==> src/rtl/if_stage.sv <==
// Instruction fetch stage: request issue, in-order response FIFO, wrong-path kill and predecode.
// Define STATIC_BP_EN to enable backward-taken/forward-not-taken static branch prediction.
module if_stage #(
    parameter logic [31:0] RESET_PC = 32'h0000_0000
) (
    input  logic        clk,
    input  logic        rst,

    output logic        imem_req_o,
    output logic [31:0] imem_addr_o,
    input  logic        imem_gnt_i,
    input  logic        imem_rvalid_i,
    input  logic [31:0] imem_rdata_i,

    input  logic        redirect_i,
    input  logic [31:0] redirect_pc_i,
    input  logic        stall_i,

    output logic        valid_o,
    output logic [31:0] inst_o,
    output logic [31:0] pc_o,
    output logic [31:0] pc4_o,
    output logic [31:0] predict_pc_o,
    output logic        is_conditional_branch_o,
    output logic        is_jal_o,
    output logic        is_jalr_o,
    output logic        predict_taken_o
);

    localparam int unsigned XLEN  = 32;
    localparam int unsigned CNT_W = 2;
    localparam int unsigned SUM_W = CNT_W + 1;
    localparam int unsigned DEPTH = 2;

    localparam logic [XLEN-1:0] NOP_INST   = 32'h0000_0013;
    localparam logic [6:0]      OPC_BRANCH = 7'b1100011;
    localparam logic [6:0]      OPC_JAL    = 7'b1101111;
    localparam logic [6:0]      OPC_JALR   = 7'b1100111;

    typedef struct packed {
        logic [XLEN-1:0] inst;
        logic [XLEN-1:0] pc;
        logic [XLEN-1:0] pc4;
        logic [XLEN-1:0] predict_pc;
        logic            is_cond_br;
        logic            is_jal;
        logic            is_jalr;
        logic            predict_taken;
    } fetch_entry_t;

    localparam fetch_entry_t RESET_ENTRY = '{
        inst:          NOP_INST,
        pc:            '0,
        pc4:           '0,
        predict_pc:    '0,
        is_cond_br:    1'b0,
        is_jal:        1'b0,
        is_jalr:       1'b0,
        predict_taken: 1'b0
    };

    logic [XLEN-1:0]  fetch_pc_q, fetch_pc_d;
    logic [XLEN-1:0]  resp_pc_q, resp_pc_d;
    logic [CNT_W-1:0] outstanding_q, outstanding_d;
    logic [CNT_W-1:0] kill_cnt_q, kill_cnt_d;
    logic [CNT_W-1:0] count_q, count_d;
    fetch_entry_t     slot0_q, slot0_d;
    fetch_entry_t     slot1_q, slot1_d;

    fetch_entry_t     new_entry;
    logic [6:0]       opcode;
    logic [SUM_W-1:0] occupancy;
    logic             grant;
    logic             rsp;
    logic             push;
    logic             pop;
    logic             pred_redirect;

    // Predecode of the arriving response; resp_pc_q is the pc of the next surviving response.
    always_comb begin
`ifdef STATIC_BP_EN
        logic [XLEN-1:0] imm_b;
        logic [XLEN-1:0] imm_j;
`endif
        opcode                   = imem_rdata_i[6:0];
        new_entry                = RESET_ENTRY;
        new_entry.inst           = imem_rdata_i;
        new_entry.pc             = resp_pc_q;
        new_entry.pc4            = resp_pc_q + 32'd4;
        new_entry.is_cond_br     = (opcode == OPC_BRANCH);
        new_entry.is_jal         = (opcode == OPC_JAL);
        new_entry.is_jalr        = (opcode == OPC_JALR);
`ifdef STATIC_BP_EN
        imm_b = {{20{imem_rdata_i[31]}}, imem_rdata_i[7], imem_rdata_i[30:25],
                 imem_rdata_i[11:8], 1'b0};
        imm_j = {{12{imem_rdata_i[31]}}, imem_rdata_i[19:12], imem_rdata_i[20],
                 imem_rdata_i[30:21], 1'b0};
        new_entry.predict_taken  = (new_entry.is_cond_br && imm_b[XLEN-1]) || new_entry.is_jal;
        if (new_entry.predict_taken) begin
            new_entry.predict_pc = resp_pc_q + (new_entry.is_jal ? imm_j : imm_b);
        end else begin
            new_entry.predict_pc = new_entry.pc4;
        end
`else
        new_entry.predict_taken  = 1'b0;
        new_entry.predict_pc     = new_entry.pc4;
`endif
    end

    // Handshake qualifiers; responses with nothing outstanding are ignored.
    always_comb begin
        occupancy     = SUM_W'(outstanding_q) + SUM_W'(count_q);
        imem_req_o    = !rst && (kill_cnt_q == '0) && (occupancy < SUM_W'(DEPTH));
        grant         = imem_req_o && imem_gnt_i;
        rsp           = imem_rvalid_i && (outstanding_q != '0);
        push          = rsp && (kill_cnt_q == '0) && !redirect_i;
        pop           = valid_o && !stall_i;
        pred_redirect = push && new_entry.predict_taken;
        outstanding_d = outstanding_q + CNT_W'(grant) - CNT_W'(rsp);
    end

    // Fetch pc and kill bookkeeping: redirect beats predicted redirect beats sequential.
    always_comb begin
        fetch_pc_d = fetch_pc_q;
        resp_pc_d  = resp_pc_q;
        kill_cnt_d = kill_cnt_q;

        if (grant) begin
            fetch_pc_d = fetch_pc_q + 32'd4;
        end
        if (rsp && (kill_cnt_q != '0)) begin
            kill_cnt_d = kill_cnt_q - CNT_W'(1);
        end
        if (push) begin
            resp_pc_d = new_entry.predict_pc;
        end
        if (pred_redirect) begin
            fetch_pc_d = new_entry.predict_pc;
            kill_cnt_d = outstanding_d;
        end
        if (redirect_i) begin
            fetch_pc_d = redirect_pc_i;
            resp_pc_d  = redirect_pc_i;
            kill_cnt_d = outstanding_d;
        end
    end

    // Two-entry FIFO, slot0 is the head; a drained head keeps its last contents.
    always_comb begin
        slot0_d = slot0_q;
        slot1_d = slot1_q;
        count_d = count_q;

        if (pop) begin
            if (count_q == CNT_W'(DEPTH)) begin
                slot0_d = slot1_q;
            end
            count_d = count_q - CNT_W'(1);
        end
        if (push && (count_d != CNT_W'(DEPTH))) begin
            if (count_d == '0) begin
                slot0_d = new_entry;
            end else begin
                slot1_d = new_entry;
            end
            count_d = count_d + CNT_W'(1);
        end
        if (redirect_i) begin
            count_d = '0;
        end
    end

    always_ff @(posedge clk) begin
        if (rst) begin
            fetch_pc_q    <= RESET_PC;
            resp_pc_q     <= RESET_PC;
            outstanding_q <= '0;
            kill_cnt_q    <= '0;
            count_q       <= '0;
            slot0_q       <= RESET_ENTRY;
            slot1_q       <= RESET_ENTRY;
        end else begin
            fetch_pc_q    <= fetch_pc_d;
            resp_pc_q     <= resp_pc_d;
            outstanding_q <= outstanding_d;
            kill_cnt_q    <= kill_cnt_d;
            count_q       <= count_d;
            slot0_q       <= slot0_d;
            slot1_q       <= slot1_d;
        end
    end

    assign imem_addr_o             = {fetch_pc_q[XLEN-1:2], 2'b00};
    assign valid_o                 = (count_q != '0);
    assign inst_o                  = slot0_q.inst;
    assign pc_o                    = slot0_q.pc;
    assign pc4_o                   = slot0_q.pc4;
    assign predict_pc_o            = slot0_q.predict_pc;
    assign is_conditional_branch_o = slot0_q.is_cond_br;
    assign is_jal_o                = slot0_q.is_jal;
    assign is_jalr_o               = slot0_q.is_jalr;
    assign predict_taken_o         = slot0_q.predict_taken;

endmodule

==> config.mk <==
export PLATFORM = ihp-sg13g2
export DESIGN_NAME = if_stage
export DESIGN_NICKNAME = d
export VERILOG_FILES = /design/src/rtl/if_stage.sv
export SDC_FILE = /design/constraint.sdc
export NUM_CORES = 1
export LEC_CHECK = 0
export BUFFER_PORTS_ARGS = -buffer_cell sg13g2_buf_2
export CORE_ASPECT_RATIO = 1.4
export CORE_UTILIZATION = 51
export CTS_BUF_LIST = sg13g2_buf_8
export CTS_CLUSTER_DIAMETER = 50
export DETAILED_ROUTE_END_ITERATION = 6
export PLACE_DENSITY_LB_ADDON = 0.1
export SLEW_MARGIN = 20
export SYNTH_ARGS = -nofsm -noshare
export SYNTH_HDL_FRONTEND = slang
export SYNTH_SLANG_ARGS = --single-unit
==> constraint.sdc <==
create_clock -name clk -period 1.46 [get_ports clk]
set_clock_uncertainty 0.2 [all_clocks]
set_input_delay 0.292 -clock clk [delete_from_list [all_inputs] [get_ports clk]]
set_output_delay 0.292 -clock clk [all_outputs]
set_load 0.005 [all_outputs]
* After elaboration in Yosys (flattened, before gate mapping)
Index checks and enable logic that the tools add are counted.
** Storage, ports and cells
- Bits in registers :: 301
- Input bits :: 70
- Output and inout bits :: 166
- Word-level logic and storage cells :: 68
** Cells by class
- Add/sub/neg operators :: 8
- $lt $le $gt $ge :: 1
- Equal/unequal tests :: 5
- Mux-type cells :: 12
- Bitwise gates (word level) :: 1
- Reductions and logical operators :: 22
** Operator list (number)
- 132-bit 2-to-1 mux :: 4
- 32-bit 2-to-1 mux :: 4
- 32-bit by 3-bit adder with 32-bit output, second input constant :: 2
- 7-bit equality test, second input constant :: 3
- 2-bit nonzero test :: 6
- 1-bit logical AND :: 9
- 2-bit 2-to-1 mux :: 4
- 2-bit zero test :: 2
- 2-bit by 1-bit subtractor with 2-bit output, second input constant :: 2
- 2-bit by 2-bit adder with 3-bit output :: 1
- 1-bit zero test :: 3
- 3-bit by 2-bit < comparator with 1-bit output, second input constant :: 1
- 2-bit by 1-bit adder with 2-bit output :: 1
- 2-bit by 1-bit adder with 2-bit output, second input constant :: 1
- 2-bit equality test, second input constant :: 1
- 2-bit inequality test, second input constant :: 1
- 2-bit AND reduction :: 1
- 2-bit OR reduction :: 1
- 2-bit by 1-bit subtractor with 2-bit output :: 1
- 1-bit NOT :: 1

* Logic depth before layout (Yosys ltp)
Gate-level depths: netlist (run 1).
- Depth in word-level cells :: 7
- Mapped depth :: 10
- Gate-level depth less buffers :: 5

* Least setup slack after synthesis (run 1)
OpenSTA, ideal clock, no wires.
- Path kind :: input to register
- Start :: input port rst
- End :: register fetch_pc_q[31]
- Data arrival time :: 1213 ps
- Data required time :: 1131 ps
- Path slack :: -83 ps
- Stages on the path :: 7
- Buffers on the path :: 2
- Path through :: buf_8 > nor4_2 > nand4_1 > buf_2 > nor4_2 > mux2_1 > nor3_1
** On the way
- Longest elaborated chain between the ends :: 5
** RTL lines
- from (decl) :: RTL line 7 : input logic rst,
- 1-bit zero test :: RTL line 113 : imem_req_o = !rst && (kill_cnt_q == '0) && (occupancy < SUM_W'(DEPTH));
- 1-bit logical AND (2 in a row) :: RTL line 113
- 1-bit logical AND :: RTL line 114 : grant = imem_req_o && imem_gnt_i;
- 2-bit nonzero test (no line)
- to (signal assigned) :: RTL line 183 : fetch_pc_q <= fetch_pc_d;
- to (decl) :: RTL line 62 : logic [XLEN-1:0] fetch_pc_q, fetch_pc_d;
Several ways; a longest one is shown, not always the timed one.
A chain may end at the register's enable or synchronous reset.

* Worst setup path in the final report (run 1)
- Start :: register kill_cnt_q[0]
- End :: register slot0_q, in the netlist predict_pc_o[21]
** On the way
- Longest elaborated chain between the ends :: 5
** RTL lines
- from (decl) :: RTL line 65 : logic [CNT_W-1:0] kill_cnt_q, kill_cnt_d;
- from (signal assigned) :: RTL line 186 : kill_cnt_q <= kill_cnt_d;
- 2-bit zero test :: RTL line 116 : push = rsp && (kill_cnt_q == '0) && !redirect_i;
- 1-bit logical AND (2 in a row) :: RTL line 116
- 1-bit logical AND :: RTL line 160 : if (push && (count_d != CNT_W'(DEPTH))) begin
- 132-bit 2-to-1 mux :: RTL line 160
- to (signal assigned) :: RTL line 188 : slot0_q <= slot0_d;
- to (decl) :: RTL line 67 : fetch_entry_t slot0_q, slot0_d;
No other way between the ends.

==> metrics, run 1 <==
final period utilization=1.08; crit path cell chain=or2_1 > buf_1 > nor4_2 > buf_2 > buf_2 > buf_8 > buf_16 > a21oi_1 > a221oi_1; worst-margin pin slew=314 ps; FF/Latch Area=0.0137 sq mm; Final Hold Violating Endpoints=0; CTS clock-pin slew for the worst setup and hold paths=30 ps; routed vias=13472; critical path startpoint category=register; worst hold path class=input pin to register; setup violators final=138; outcome=finished, violations left; R2R depth=9; mux cell area share after synthesis=0.00353; Fin Setup TNS=-5200 ps; share of cells above drive strength 1=0.341; Synth area leader=dfrbpq_1; CP most frequent cell=buf_2; Slew Viols, Final=0; tap cells=0; DP Cell Count=2201; Clock Power Share=0.275; WP depth=9; DR iter-0 viols=840; Yosys top cell area share=0.534; pwr/cell area=457 mW/mm^2; global-route wire length before repair=92900 um; Logic pwr share=0.098; VDD IR-drop max=0.00797 V; Slowest Stage Delay on Critical Path=190 ps; largest cells by area after synthesis=dfrbpq_1, a21oi_1, nand2_1; CTS tree=done; cell row count=69; yosys warns=1; Final Critical Period=1570 ps; synthesis-to-layout area growth=46.7%; Sw Share=0.178; ANT nets after route=0; TritonCTS Buffers=48; die width=225 um; Diodes inserted=0; critical path endpoint=predict_pc_o[21]$_SDFF_PP0_; effective utilization at floorplan=0.521; core box area=0.0493 sq mm; CTS sink cnt=280; final std cells w/o fill=2352; f_max=637 MHz; die area=0.0676 sq mm; FILL cells=1969; failing checks=negative setup slack; number of detailed-route iterations in the first pass=5; Worst Path Class, Setup=register to register; initial antenna violation count=0; die height=301 um; Max clock buf depth=3; Buffers & Inverters on Critical Path=5; number of distinct library cells after synthesis=35; Synth Area per Inst=17.1 sq um; post-synthesis simple-gate area fraction=0.171; grt ovf=0; Worst R2R End=predict_pc_o[21]$_SDFF_PP0_; nets=2410; Top FF cell, synth=dfrbpq_1; CP delay by family, top=buffers and inverters; Flop pwr share=0.627; worst setup path startpoint=kill_cnt_q[0]$_SDFFE_PP0P_; DR DRC count=0; Max Cap Viol=0; combinational family with the most area after synthesis=simple AND/OR/NAND/NOR gates; register bit total from synthesis=280; leak pwr=1060 nW; H-tree levels=3; routed len/inst=27.2 um; vias in the first global route=13471; Post-DP HPWL=47500 um; I/O Buffers=233; Slew Limit Headroom=0.875; GRT Overall Usage=0.117; P_sw=3.06 mW; Ports=236; Final WS setup=-110 ps; post-route cell area=0.0377 sq mm; Multi-input gate area=0.0113 sq mm; dpl cell area=0.0318 sq mm; worst-path fanout max=8; unrepaired setup endpoints after global routing=yes; GP Congestion=0.564; compound-gate portion of the synthesized area=0.168; xor and xnor fraction of the mapped netlist area=0.0401; Skew-Pair Late Insertion Delay=290 ps; CP required=1400 ps; R2R setup slack=-110 ps; clock root cell=buf_8; register area share after synthesis=0.534; Crit. End Element=register; Slowest cell on crit path=dfrbpq_2; max-fanout violation count=0; Post-Route WL=64000 um; worst reg2reg path startpoint=kill_cnt_q[0]$_SDFFE_PP0P_; Vias per Instance=5.73; synthesized cell area=0.0257 sq mm; P_int=14.2 mW; Critical Path AT=1510 ps; Syn Inst Count=1504; largest net degree at the start of global routing=9
worst reg2reg max path: stages, from the launching register on:
cell	delay [ps]
dfrbpq_2	190
or2_1	130
buf_1	80
nor4_2	180
buf_2	150
buf_2	100
buf_8	90
buf_16	80
a21oi_1	60
a221oi_1	170
Yosys cell counts (all sizes together) (10+ instances only):
library cell and number:
nand3 27, a21oi 251, nand4 16, buf 181
and2 10, nor3 43, a22oi 80, inv 23
xor2 12, and4 12, xnor2 59, nor2 55
and3 10, o21ai 63, dfrbpq 280, a221oi 34
nor4 38, nand2 271
how the worst min path moves through the flow:
stage	startpoint	endpoint	cells past startpoint
2_1_floorplan	predict_taken_o$_SDFF_PP0_	predict_taken_o$_SDFF_PP0_	1
3_3_place_gp	inst_o[1]$_SDFF_PP1_	inst_o[1]$_SDFF_PP1_	2
3_5_place_dp	inst_o[1]$_SDFF_PP1_	inst_o[1]$_SDFF_PP1_	2
4_1_cts	redirect_pc_i[5]	fetch_pc_q[5]$_SDFFE_PP0P_	3
5_1_grt	imem_rdata_i[2]	slot1_q[102]$_SDFFE_PP0P_	3
6_report	imem_rdata_i[0]	slot1_q[100]$_SDFFE_PP1P_	3
state kept, by name (all words and copies together), names as in the netlist:
signal                   count
count_q                      2
fetch_pc_q                  30
inst_o                      32
is_conditional_branch_o      1
is_jal_o                     1
is_jalr_o                    1
kill_cnt_q                   2
outstanding_q                2
pc4_o                       20
pc_o                        30
predict_pc_o                29
predict_taken_o              1
resp_pc_q                   32
slot1_q                     97
routing by layer:
metal   track usage  wire [um]  vias up
Metal1            -          -     6893
Metal3        0.173      25800      386
Metal2        0.307      35000     6189
Metal5            0         51        -
Metal4      0.00360       3200        4
cells by family (layout without fill, tap and decap cells):
family,after synthesis,after routing
compound gates,435,435
mux,5,5
xor+xnor,71,71
flops,280,280
other cells,2,282
simple gates,507,507
buf+inv,204,772
repair_timing:
item / in CTS / in global routing
pin swaps: 118 / 253
resized for setup: 199 / 286
gates cloned: 0 / 0
setup buffers: 29 / 35
endpoints found under the setup margin: 212 / 267
hold endpoints to repair: 32 / 1
hold buffers: 32 / 1
cells in the final DEF, fill, tap and decap left out, types with 37 or more instances in the layout:
master	count
a21oi_1	162
a21oi_2	89
a22oi_1	80
buf_1	221
buf_16	58
buf_2	289
buf_8	115
dfrbpq_1	263
nand2_1	153
nand2_2	118
nor2_1	43
nor4_2	37
o21ai_1	63
tiehi	280
xnor2_1	59
per-stage QoR:
stage	total power [mW]	util	hold WS (ps)	setup slack, ps
2_1_floorplan	11.6	-	72.6	-32.1
3_3_place_gp	12.1	0.645	83.3	-158
3_5_place_dp	12.1	0.645	80.2	-190
4_1_cts	16.9	0.714	5.10	-77.5
5_1_grt	17.7	0.764	8.88	-195
6_report	17.2	0.764	26.4	-110
layout make-up:
type / count / share of cell area
Inverter: 23 / 0.00332
Clock inverter: 10 / 0.00212
Clock buffer: 52 / 0.0325
Sequential cell: 280 / 0.365
Timing Repair Buffer: 687 / 0.244
Multi-Input combinational cell: 1018 / 0.299
Tie cell: 282 / 0.0543
power by group through the flow:
stage	sequential, mW	clock, mW	combinational (mW)
3_5_place_dp	10.9	0	1.25
4_1_cts	10.8	4.74	1.40
5_1_grt	10.8	5.05	1.84
2_1_floorplan	10.9	0	0.696
3_3_place_gp	10.9	0	1.23
6_report	10.8	4.74	1.70
(Power assumes the default switching activity.)
==> inputs of run 2 (changes only) <==
--- a/config.mk
+++ b/config.mk
@@ -8,7 +8,6 @@
 export BUFFER_PORTS_ARGS = -buffer_cell sg13g2_buf_2
 export CORE_ASPECT_RATIO = 1.4
 export CORE_UTILIZATION = 51
-export CTS_BUF_LIST = sg13g2_buf_8
 export CTS_CLUSTER_DIAMETER = 50
 export DETAILED_ROUTE_END_ITERATION = 6
 export PLACE_DENSITY_LB_ADDON = 0.1
==> run 2 against run 1 <==
Against the previous run: the run still ends with negative setup slack unresolved; sequential cell count is the same; non-clock buffer count grew 14; combinational power is essentially flat; routed wire length grew 2.0%; sequential power is essentially flat; register-to-register slack is essentially flat; design area grew 2.0%; global-route usage is essentially flat; worst hold slack lost 1.0 ps; total power grew 14%; highest routed layer is now Metal4.
==> metrics, run 2 (synthesized netlist as in run 1, its figures left out) <==
post-route cell area=0.0385 sq mm; Critical Path AT=1520 ps; Max clock buf depth=3; Crit. End Element=register; initial antenna violation count=0; CTS tree=done; die width=225 um; synthesis-to-layout area growth=49.7%; unrepaired setup endpoints after global routing=yes; setup violators final=166; worst-path fanout max=8; routed len/inst=27.6 um; nets=2424; Final Critical Period=1560 ps; Worst R2R End=predict_pc_o[21]$_SDFF_PP0_; Fin Setup TNS=-4980 ps; hold path endpoint=fetch_pc_q[6]$_SDFFE_PP0P_; min-delay src=redirect_pc_i[6]; DR iter-0 viols=1038; R2R setup slack=-100 ps; Max Cap Viol=0; Final Hold Violating Endpoints=0; core box area=0.0493 sq mm; R2R depth=8; largest net degree at the start of global routing=9; number of detailed-route iterations in the first pass=5; CTS sink cnt=280; worst hold path class=input pin to register; final design utilization=0.780; clock root cell=buf_8; Vias per Instance=5.85; critical path startpoint category=register; max-fanout violation count=0; max FFs per register=97; DP Cell Count=2201; I/O Buffers=233; grt ovf=0; final period utilization=1.07; Skew-Pair Late Insertion Delay=310 ps; FILL cells=1898; cell row count=69; Slew Viols, Final=0; tap cells=0; Worst Path Class, Setup=register to register; Tot Pwr=19.7 mW; routed vias=13835; global-route wire length before repair=93300 um; worst reg2reg path startpoint=resp_pc_q[8]$_SDFFE_PP0P_; H-tree levels=3; Metal4 wire len=3600 um; share of cells above drive strength 1=0.333; Diodes inserted=0; die area=0.0676 sq mm; GP Congestion=0.564; Metal2 Routed Length=35300 um; Metal3 WL=26400 um; failing checks=negative setup slack; effective utilization at floorplan=0.521; pwr/cell area=512 mW/mm^2; hold slack=25.3 ps; worst-margin pin slew=251 ps; Slew Limit Headroom=0.900; commonest non-fill, non-tap cell in the layout=buf_2; die height=301 um; Final WS setup=-96.2 ps; outcome=finished, violations left; Post-DP HPWL=47500 um; Post-Route WL=65300 um; commonest cells after routing, fill and taps aside=buf_2, tiehi, dfrbpq_1; vias in the first global route=13510; DR DRC count=0; Reg with most FFs=slot1_q; final std cells w/o fill=2366; GRT Overall Usage=0.117; dpl cell area=0.0318 sq mm; f_max=643 MHz; hold path cells=3; pre-CTS setup slack=-190 ps; CTS clock-pin slew for the worst setup and hold paths=30 ps; leak pwr=1040 nW; Ports=236; TritonCTS Buffers=48; ANT nets after route=0; CP required=1420 ps; VDD IR-drop max=0.00809 V
run 2: cell types whose count changed in the layout (fill, tap and decap cells not counted), sizes merged:
cell,previous run,this run
dlygate4sd3,33,41
inv,33,31
buf,706,714
run 2: routing by layer:
metal | vias to the layer above | global-route usage | part of all wire
Metal1 | 6909 | - | -
Metal2 | 6498 | 0.304 | 0.54
Metal3 | 428 | 0.174 | 0.40
Metal4 | 0 | 0.00753 | 0.055
Metal5 | - | 0 | 0
run 2: area by class of cell:
type                            count  area [sq um]  area share
Tie cell                          282          2050      0.0532
Clock inverter                      8          50.8     0.00132
Timing Repair Buffer              701          9110       0.237
Inverter                           23           125     0.00325
Multi-Input combinational cell   1018         11200       0.291
Clock buffer                       54          2190      0.0569
Sequential cell                   280         13700       0.357
run 2: critical path, cell delays in order (launching register included):
cell      delay [ps]
dfrbpq_1         230
and3_1           150
nand3_1          100
buf_4            130
buf_1            100
nor3_1           130
xnor2_1          100
buf_2            120
a221oi_1         150
run 2: what timing repair did:
item,in CTS,in global routing
pin swaps,121,206
gates resized for setup,172,284
setup buffers,25,42
hold buffers,39,2
endpoints found under the setup margin,197,245
endpoints found under the hold margin,55,2
run 2: power breakdown:
group | internal, mW | switching, mW | total, mW
sequential | 10.7 | 0.130 | 10.8
combinational | 0.803 | 0.867 | 1.67
clock | 4.79 | 2.40 | 7.19
run 2: worst max path at each step:
| stage | start | to | slack (ps) |
|---|---|---|---|
| floorplan | rst | fetch_pc_q[31]$_SDFFE_PP0P_ | -30 |
| global placement | imem_rvalid_i | slot1_q[68]$_SDFFE_PP0P_ | -160 |
| detailed placement | imem_rvalid_i | slot1_q[129]$_SDFFE_PP0P_ | -190 |
| CTS | resp_pc_q[2]$_SDFFE_PP0P_ | pc4_o[21]$_SDFF_PP0_ | -70 |
| global route | kill_cnt_q[1]$_SDFFE_PP0P_ | fetch_pc_q[15]$_SDFFE_PP0P_ | -190 |
| finish | resp_pc_q[8]$_SDFFE_PP0P_ | predict_pc_o[21]$_SDFF_PP0_ | -100 |
==> inputs of run 3 (changes only) <==
==> constraint.sdc (replaced) <==
create_clock -name clk -period 1.46 [get_ports clk]
set_clock_uncertainty 0.2 [all_clocks]
set_input_delay 0.073 -clock clk [delete_from_list [all_inputs] [get_ports clk]]
set_output_delay 0.073 -clock clk [all_outputs]
set_load 0.005 [all_outputs]
==> run 3 against run 2 <==
Against the previous run: the run still ends with negative setup slack unresolved; worst hold slack improved by 15 ps; final cell count barely moved; via count rose by 0.35%; total power fell by 0.57%; clock power fell by 2.9%; critical path type unchanged.
==> metrics, run 3 (synthesized netlist as in run 1, its figures left out) <==
global-route wire length before repair=93500 um; Ports=236; routed vias=13884; CP delay by family, top=simple AND/OR/NAND/NOR gates; Crit. End Element=register; Buffers & Inverters on Critical Path=2; post-route cell area=0.0387 sq mm; DP Cell Count=2161; H-tree levels=3; Sw Share=0.174; pre-CTS setup slack=-242 ps; vias in the first global route=13248; I/O Buffers=233; share of cells above drive strength 1=0.330; GP Congestion=0.566; CTS clock-pin slew for the worst setup and hold paths=20 ps; TritonCTS Buffers=47; CTS sink cnt=280; core box area=0.0493 sq mm; unrepaired setup endpoints after global routing=yes; Worst Path Class, Setup=register to register; max FFs per register=97; P_sw=3.41 mW; Slowest cell on crit path=and4_2; Clock Power Share=0.357; leak pwr=1030 nW; pwr/cell area=506 mW/mm^2; Slew Limit Headroom=0.895; Skew-Pair Late Insertion Delay=320 ps; outcome=finished, violations left; Metal3 WL=26600 um; hold slack=40.6 ps; die area=0.0676 sq mm; Final WS setup=-88.4 ps; die height=301 um; P_int=16.2 mW; Final Hold Violating Endpoints=0; crit path cell chain=and4_2 > nand3_1 > buf_8 > buf_1 > nor3_2 > xnor2_1 > a221oi_1; Metal4 wire len=4280 um; Diodes inserted=0; Slew Viols, Final=0; routed len/inst=28.1 um; number of detailed-route iterations in the first pass=5; Critical Path AT=1510 ps; worst hold path class=input pin to register; Post-DP HPWL=47200 um; setup violators final=175; CTS tree=done; cell row count=69; Vias per Instance=5.87; worst-margin pin slew=263 ps; f_max=646 MHz; DR iter-0 viols=976; commonest cells after routing, fill and taps aside=buf_2, tiehi, dfrbpq_1; Slowest Stage Delay on Critical Path=210 ps; Tot Pwr=19.6 mW; failing checks=negative setup slack; FILL cells=1874; Max Cap Viol=0; final period utilization=1.06; GRT Overall Usage=0.118; grt ovf=0; final std cells w/o fill=2367; largest net degree at the start of global routing=9; dpl cell area=0.0311 sq mm; nets=2427; die width=225 um; Metal2 Routed Length=35600 um; synthesis-to-layout area growth=50.5%; final design utilization=0.784; Post-Route WL=66500 um; initial antenna violation count=0; CP required=1420 ps; ANT nets after route=0; worst-path fanout max=8; Logic pwr share=0.091; Reg with most FFs=slot1_q; VDD IR-drop max=0.00918 V; tap cells=0; critical path startpoint category=register; effective utilization at floorplan=0.521; max-fanout violation count=0; Max clock buf depth=3; Flop pwr share=0.553; Fin Setup TNS=-3950 ps; clock root cell=buf_8; Final Critical Period=1550 ps; DR DRC count=0; commonest non-fill, non-tap cell in the layout=buf_2
run 3: power by group through the flow:
stage | clock, mW | combinational, mW | sequential (mW)
after floorplan | 0 | 0.695 | 10.9
after global placement | 0 | 1.20 | 10.9
after detailed placement | 0 | 1.21 | 10.9
after CTS | 7.01 | 1.39 | 10.8
after global routing | 7.31 | 1.91 | 10.8
final | 6.98 | 1.77 | 10.8
run 3: path summary, 6_finish.rpt:
kind | slack (ps) | cells past startpoint | endpoint | from
hold / removal | 40 | 4 | pc4_o[29]$_SDFF_PP0_ | rst
setup / recovery | -90 | 7 | pc4_o[21]$_SDFF_PP0_ | resp_pc_q[4]$_SDFFE_PP0P_
hold reg to reg | 90 | 2 | slot1_q[117]$_SDFFE_PP0P_ | slot1_q[117]$_SDFFE_PP0P_
setup reg to reg | -90 | 7 | pc4_o[21]$_SDFF_PP0_ | resp_pc_q[4]$_SDFFE_PP0P_
run 3: layout make-up:
class / instances / area, sq um / share of cell area
timing repair buffer: 705 / 9360 / 0.242
tie: 282 / 2050 / 0.0529
clock inverter: 8 / 58.1 / 0.00150
clock buffer: 51 / 2100 / 0.0542
inverter: 23 / 125 / 0.00324
sequential: 280 / 13700 / 0.355
multi-input combinational: 1018 / 11200 / 0.291
run 3: per-layer routing:
layer   vias up  share of wire  GRT usage
Metal3      538           0.40      0.171
Metal1     6923              -          -
Metal5        -        0.00074          0
Metal4        6          0.064     0.0103
Metal2     6417           0.53      0.309
run 3: timing repair:
| item | 4_1_cts | 5_1_grt |
|---|---|---|
| setup endpoints to repair | 221 | 262 |
| pin swaps | 46 | 246 |
| resized for setup | 84 | 425 |
| hold buffers | 70 | 0 |
| setup buffers | 26 | 62 |
| endpoints found under the hold margin | 137 | 0 |
run 3: worst register-to-register path, stage by stage (launching register included):
cell and delay [ps]:
dfrbpq_2 190, and4_2 210, nand3_1 110, buf_8 130, buf_1 90, nor3_2 100, xnor2_1 180, a221oi_1 190
